===== src/rtl/uart_pkg.sv =====
// Shared types and constants for the UART transmit path.
// The helpers derive frame length and watchdog limits from clock and baud rate.
package uart_pkg;

    localparam int UART_DATA_W    = 8;
    localparam int CLK_HZ         = 50_000_000;
    localparam int BAUD           = 115200;
    localparam int BITS_PER_FRAME = 10;  // start + 8 data + stop

    typedef enum logic [1:0] {
        IDLE      = 2'd0,
        LAUNCH    = 2'd1,
        WAIT_DONE = 2'd2,
        HOLD      = 2'd3
    } arb_state_t;

    function automatic int frame_cycles(input int clk_hz, input int baud);
        return (clk_hz / baud) * BITS_PER_FRAME;
    endfunction

    function automatic int done_timeout_cycles(input int clk_hz, input int baud,
                                               input int margin_pct);
        return (frame_cycles(clk_hz, baud) * (100 + margin_pct)) / 100;
    endfunction

endpackage


===== src/rtl/rr_picker.sv =====
// Combinational round-robin select: first set request at or above i_ptr, wrapping at N.
// Kept generic so RX/TX muxes elsewhere can share it.
module rr_picker #(
    parameter int N = 4
) (
    input  logic [N-1:0]         i_req,
    input  logic [$clog2(N)-1:0] i_ptr,
    output logic [N-1:0]         o_grant,
    output logic [$clog2(N)-1:0] o_idx,
    output logic                 o_any
);

    localparam int IDX_W = $clog2(N);

    always_comb begin : pick
        int j;
        j       = 0;
        o_grant = '0;
        o_idx   = '0;
        o_any   = 1'b0;
        for (int k = 0; k < N; k++) begin
            j = int'(i_ptr) + k;
            if (j >= N) begin
                j = j - N;
            end
            if (!o_any && i_req[j]) begin
                o_any      = 1'b1;
                o_grant[j] = 1'b1;
                o_idx      = IDX_W'(j);
            end
        end
    end

endmodule


===== src/rtl/uart_tx_arbiter.sv =====
// Shares one 8N1 tx core between N_REQ byte producers with round-robin arbitration
// and frame locking; watchdogs recover from a dead core or a stalled frame owner.
//   state     | meaning
//   IDLE      | no owner; pick next requester round-robin from rr_ptr
//   LAUNCH    | byte captured in tx_din; tx_start pulses this cycle
//   WAIT_DONE | core busy; wait for tx_done_tick or done watchdog
//   HOLD      | mid-frame; only the owner may hand over its next byte
module uart_tx_arbiter
    import uart_pkg::*;
#(
    parameter int N_REQ        = 4,
    parameter int DATA_W       = UART_DATA_W,
    parameter int DONE_TIMEOUT = 8000,
    parameter int HOLD_TIMEOUT = 1000
) (
    input  logic                      i_clk,
    input  logic                      i_rst,
    input  logic [N_REQ-1:0]          i_req_valid,
    input  logic [N_REQ*DATA_W-1:0]   i_req_data,
    input  logic [N_REQ-1:0]          i_req_last,
    output logic [N_REQ-1:0]          o_req_ready,
    output logic [DATA_W-1:0]         o_tx_din,
    output logic                      o_tx_start,
    input  logic                      i_tx_done_tick,
    output logic                      o_busy,
    output logic [$clog2(N_REQ)-1:0]  o_grant_id,
    output logic                      o_timeout_err
);

    localparam int IDX_W  = $clog2(N_REQ);
    localparam int MAX_TO = (DONE_TIMEOUT > HOLD_TIMEOUT) ? DONE_TIMEOUT : HOLD_TIMEOUT;
    localparam int CNT_W  = $clog2(MAX_TO) + 1;

    localparam logic [CNT_W-1:0] DONE_LAST = CNT_W'(DONE_TIMEOUT - 1);
    localparam logic [CNT_W-1:0] HOLD_LAST = CNT_W'(HOLD_TIMEOUT - 1);
    localparam logic [CNT_W-1:0] CNT_SAT   = {CNT_W{1'b1}};
    localparam logic [IDX_W-1:0] IDX_LAST  = IDX_W'(N_REQ - 1);

    arb_state_t        r_state;
    arb_state_t        w_state_nxt;
    logic [CNT_W-1:0]  r_cnt;
    logic [IDX_W-1:0]  r_rr_ptr;
    logic [IDX_W-1:0]  r_grant_id;
    logic [DATA_W-1:0] r_tx_din;
    logic              r_last_q;

    logic [N_REQ-1:0]  w_pick_grant;
    logic [IDX_W-1:0]  w_pick_idx;
    logic              w_pick_any;
    logic [IDX_W-1:0]  w_sel_idx;
    logic [IDX_W-1:0]  w_owner_nxt;
    logic              w_owner_valid;
    logic              w_accept;
    logic              w_release;
    logic              w_timeout;
    logic [N_REQ-1:0]  w_ready;
    logic [DATA_W-1:0] w_req_bytes [N_REQ];

    for (genvar g = 0; g < N_REQ; g++) begin : g_bytes
        assign w_req_bytes[g] = i_req_data[g*DATA_W +: DATA_W];
    end

    rr_picker #(
        .N (N_REQ)
    ) u_picker (
        .i_req   (i_req_valid),
        .i_ptr   (r_rr_ptr),
        .o_grant (w_pick_grant),
        .o_idx   (w_pick_idx),
        .o_any   (w_pick_any)
    );

    assign w_owner_valid = i_req_valid[r_grant_id];
    assign w_owner_nxt   = (r_grant_id == IDX_LAST) ? '0 : r_grant_id + IDX_W'(1);

    always_comb begin
        w_state_nxt = r_state;
        w_ready     = '0;
        w_accept    = 1'b0;
        w_sel_idx   = r_grant_id;
        w_release   = 1'b0;
        w_timeout   = 1'b0;
        case (r_state)
            IDLE: begin
                if (w_pick_any) begin
                    w_ready     = w_pick_grant;
                    w_accept    = 1'b1;
                    w_sel_idx   = w_pick_idx;
                    w_state_nxt = LAUNCH;
                end
            end
            LAUNCH: begin
                w_state_nxt = WAIT_DONE;
            end
            WAIT_DONE: begin
                // a tick arriving in the expiry cycle still counts as success
                if (i_tx_done_tick) begin
                    if (r_last_q) begin
                        w_release   = 1'b1;
                        w_state_nxt = IDLE;
                    end else begin
                        w_state_nxt = HOLD;
                    end
                end else if (r_cnt >= DONE_LAST) begin
                    w_timeout   = 1'b1;
                    w_release   = 1'b1;
                    w_state_nxt = IDLE;
                end
            end
            HOLD: begin
                if (w_owner_valid) begin
                    w_ready[r_grant_id] = 1'b1;
                    w_accept            = 1'b1;
                    w_state_nxt         = LAUNCH;
                end else if (r_cnt >= HOLD_LAST) begin
                    w_timeout   = 1'b1;
                    w_release   = 1'b1;
                    w_state_nxt = IDLE;
                end
            end
            default: begin
                w_state_nxt = IDLE;
            end
        endcase
        if (i_rst) begin
            w_ready   = '0;
            w_timeout = 1'b0;
        end
    end

    always_ff @(posedge i_clk) begin
        if (i_rst) begin
            r_state    <= IDLE;
            r_cnt      <= '0;
            r_rr_ptr   <= '0;
            r_grant_id <= '0;
            r_tx_din   <= '0;
            r_last_q   <= 1'b0;
        end else begin
            r_state <= w_state_nxt;
            if (w_state_nxt != r_state) begin
                r_cnt <= '0;
            end else if (r_cnt != CNT_SAT) begin
                r_cnt <= r_cnt + CNT_W'(1);
            end
            if (w_accept) begin
                r_tx_din   <= w_req_bytes[w_sel_idx];
                r_grant_id <= w_sel_idx;
                r_last_q   <= i_req_last[w_sel_idx];
            end
            if (w_release) begin
                r_rr_ptr <= w_owner_nxt;
            end
        end
    end

    assign o_req_ready   = w_ready;
    assign o_tx_din      = r_tx_din;
    assign o_tx_start    = (r_state == LAUNCH);
    assign o_busy        = (r_state != IDLE);
    assign o_grant_id    = r_grant_id;
    assign o_timeout_err = w_timeout;

endmodule


===== config.mk =====
export PLATFORM = asap7
export DESIGN_NAME = uart_tx_arbiter
export DESIGN_NICKNAME = d
export VERILOG_FILES = /design/src/rtl/uart_pkg.sv /design/src/rtl/rr_picker.sv /design/src/rtl/uart_tx_arbiter.sv
export SDC_FILE = /design/constraint.sdc
export NUM_CORES = 1
export LEC_CHECK = 0
export BUFFER_PORTS_ARGS = -buffer_cell BUFx2_ASAP7_75t_R
export CELL_PAD_IN_SITES_DETAIL_PLACEMENT = 0
export CELL_PAD_IN_SITES_GLOBAL_PLACEMENT = 1
export CORE_UTILIZATION = 38
export CORNER = TC
export CTS_CLUSTER_DIAMETER = 8
export CTS_CLUSTER_SIZE = 16
export DETAILED_ROUTE_END_ITERATION = 10
export PLACE_DENSITY = 0.83
export SYNTH_ARGS = -nofsm -noshare
export SYNTH_HDL_FRONTEND = slang
export SYNTH_SLANG_ARGS = --single-unit
export TNS_END_PERCENT = 5

===== constraint.sdc =====
# times in ps, capacitances in fF
create_clock -name i_clk -period 330 [get_ports i_clk]
set_input_delay 16.5 -clock i_clk [delete_from_list [all_inputs] [get_ports i_clk]]
set_output_delay 16.5 -clock i_clk [all_outputs]
set_load 2 [all_outputs]

==> impl_results.md <==
* Vias in the first global route at 2,564
* Async S/R FF share, synth at 0
* Top fanout value on the critical path at 3
* Full die area at around 120 um^2
* Final worst-path cycle share at 0.972
* Synthesized-area fraction occupied by and/or/nand/nor cells at 0.246
* Min Tclk post-route at about 320 ps
* Cell-internal power at around 290 uW
* Sequential area share after synthesis at 0.268
* Switch Pwr at 141 uW
* Pin count of the biggest net entering global routing at 25
* Critical Path AT at between 300 and 400 ps
* Type of element capturing the critical path: register
* Inserted Clock Buffers at 5
* Setup slack after placement at 14.3 ps
* Setup repair after global routing missed its margin: no
* Synthesized-area fraction occupied by adder cells at 0
* Vias after detailed routing at roughly 2,700
* Status: complete, no violations
* Fmax at 3120 MHz
* Leakage power of the design at roughly 37 nW
* Main flop type after synthesis: DFFHQNx1
* MaxCap Viol Count at 0
* Clock Path Buffers at 2
* Num rows at 33
* Clock tree root buffer cell: BUFx2
* Syn Nets at 301
* Storage element area at 8.46 um^2
* Main combinational cell family by area after synthesis: compound AO/OA/AOI/OAI gates
* Weighted congestion at the end of routability-driven global placement at around 0.57
* Clock Power Share at 0.257
* Finish-stage setup viols at 0
* Share of post-route cells with drive strength above 1 at 0.484
* Relative slew margins at 0.696
* Total count of max-transition violations in the final report at 0
* Residual DRC count at 0
* Post-detailed-routing wire length at about 700 um
* Worst clock skew at about 5.5 ps
* Chip Height at roughly 11 um
* Number of iterations in the first detailed-routing pass at 3
* Synthesized instance count at between 200 and 300
* Net count reported at finish at between 300 and 400
* GRT Total Usage at 0.0680
* Clock slew at the register clock pins of the worst setup and hold paths at approximately 33 ps
* Most used cells in the layout excluding fill and tap cells: BUFx2, AO21x1, OA21x2, DFFHQNx1, BUFx3
* Total half-perimeter wirelength after legalization and detailed placement at between 500 and 600 um
* Comb pwr share at 0.420
* Maximum level of the CTS H-tree at 2
* Hold Fails Final Rpt at 0
* Layout area overhead at 25.8%
* Minimum hold slack at between 3 and 4 ps
* Combined area of the multi-input logic cells at about 20 um^2
* Detail-routed net length per standard cell at between 1.5 and 2 um
* Post-synthesis xor/xnor area fraction at 0.0407
* Power density over the cells at 10,800 nW/um^2
* Filler cells at 459
* Share of power burned in registers at 0.323
* Setup CP Type: reg -> reg
* Std-Cell Core Area at 80.8 um^2
* Setup TNS at 0 ps
* First-pass GRT wire length at roughly 1100 um
* Number of ports placed on the die boundary at 60
* Number of sinks handled by clock tree synthesis at 29
* Synthesized area per cell at about 0.12 um^2
* Complex-gate fraction of the synthesized area at 0.346
* GRT overflow at 0
* Syn. warnings at 1
* Peak ir drop on the vdd network at 3.94 mV
* TritonCTS clock tree: built
* Switching part of the total at 0.329
* Count of state elements after synthesis at 29
* Count of port buffers added during placement at between 50 and 60
* Sort of element at the start of the critical path: register
* Initial DRC count at 62
* Synthesized area at around 32 um^2
* Number of inserted diodes at 0
* X dimension of the die at between 10 and 15 um
* Antenna viol nets, final at 0
* Cell variety after synth at 41
* Required time worst endpoint at roughly 370 ps
* Worst setup slack after layout at between 9 and 10 ps
* Drt via density at just under 7
* Clock latency reported for the late side of the worst-skew pair at between 50 and 60 ps
* Initial Utilization at 0.390
* Pwr Total at ~430 uW
* Transition time of the tightest slew-check pin at between 90 and 100 ps
* Most common cell after layout, fill and taps aside: BUFx2
* Class of the most critical hold timing path: in -> reg
## synthesized netlist by cell type (3+ instances only)
library cell	n	area share
OA211x2	6	0.022
INVx1	23	0.032
AND5x1	3	0.011
NAND2x1	9	0.025
AND4x1	14	0.045
OR4x1	3	0.0097
AOI211x1	4	0.022
OAI21x1	6	0.022
OR2x2	5	0.014
XOR2x2	3	0.015
OR3x1	6	0.017
AO21x1	32	0.089
OR5x1	4	0.015
BUFx6f	3	0.014
OA21x2	29	0.094
XNOR2x2	5	0.025
BUFx3	5	0.014
DFFHQNx1	29	0.27
BUFx2	7	0.016
AND2x2	7	0.019
AO221x1	9	0.042
NOR2x1	9	0.025
AND3x1	15	0.042
## registers in the layout (all words and copies together), names as in the netlist
name / flops
o_grant_id: 2
r_state: 2
r_last_q: 1
r_cnt: 14
r_rr_ptr: 2
o_tx_din: 8
## power by group through the flow
stage          sequential (mW)  combinational [mW]  clock (mW)
6_report                 0.139               0.180       0.110
5_1_grt                  0.140               0.189       0.114
4_1_cts                  0.139               0.180       0.111
3_5_place_dp             0.144               0.179           0
3_3_place_gp             0.143               0.178           0
2_1_floorplan            0.140               0.151           0
## layout make-up
cell class | instances | share of cell area
sequential | 29 | 0.213
tap | 66 | 0.0485
inverter | 25 | 0.0298
multi-input combinational | 185 | 0.503
timing repair buffer | 90 | 0.175
clock buffer | 8 | 0.0305
## critical path, cell delays in order (launching register included)
cell      delay, ps
DFFHQNx1         62
OR5x1            57
OR4x1            40
BUFx3            23
OR3x1            36
AND3x1           27
XNOR2x2          30
AND4x1           31
## metrics by stage
step | cell area (um^2) | utilization | cells
after floorplan | 31.5 | - | 258
after global placement | 37.4 | 0.462 | 382
after detailed placement | 37.4 | 0.462 | 382
after CTS | 38.7 | 0.478 | 391
after global routing | 39.6 | 0.490 | 403
final | 39.6 | 0.490 | 403
## path summary, 6_finish.rpt
path	startpoint	to	slack, ps	cells after the start
setup / recovery	r_cnt[1]	r_cnt[4]	9	7
hold / removal	i_req_data[1]	o_tx_din[1]	4	3
setup reg to reg	r_cnt[1]	r_cnt[4]	9	7
hold reg to reg	o_tx_din[1]	o_tx_din[1]	80	3
## routing by layer
metal / wire (um) / global-route usage / vias up
M1: - / - / 1102
M2: 256 / 0.144 / 1452
M3: 331 / 0.129 / 141
M4: 64 / 0.0312 / 38
M5: 38 / 0.0283 / 0
M6: 0 / 0 / 0
M7: 0 / 0 / -
## what timing repair did
action                     4_1_cts  5_1_grt
gates resized for setup          0        0
setup buffers                    0        7
hold buffers                     1        5
hold endpoints to repair         2        5
setup endpoints to repair        0        1
## cells by family (layout without fill, tap and decap cells)
logic type / after synthesis / after routing
AND/OR/NAND/NOR: 80 / 80
buffers and inverters: 44 / 123
AO/OA/AOI/OAI: 97 / 97
XOR/XNOR: 8 / 8
flip-flops: 29 / 29
No activity file was read; power rests on OpenSTA's default activity.
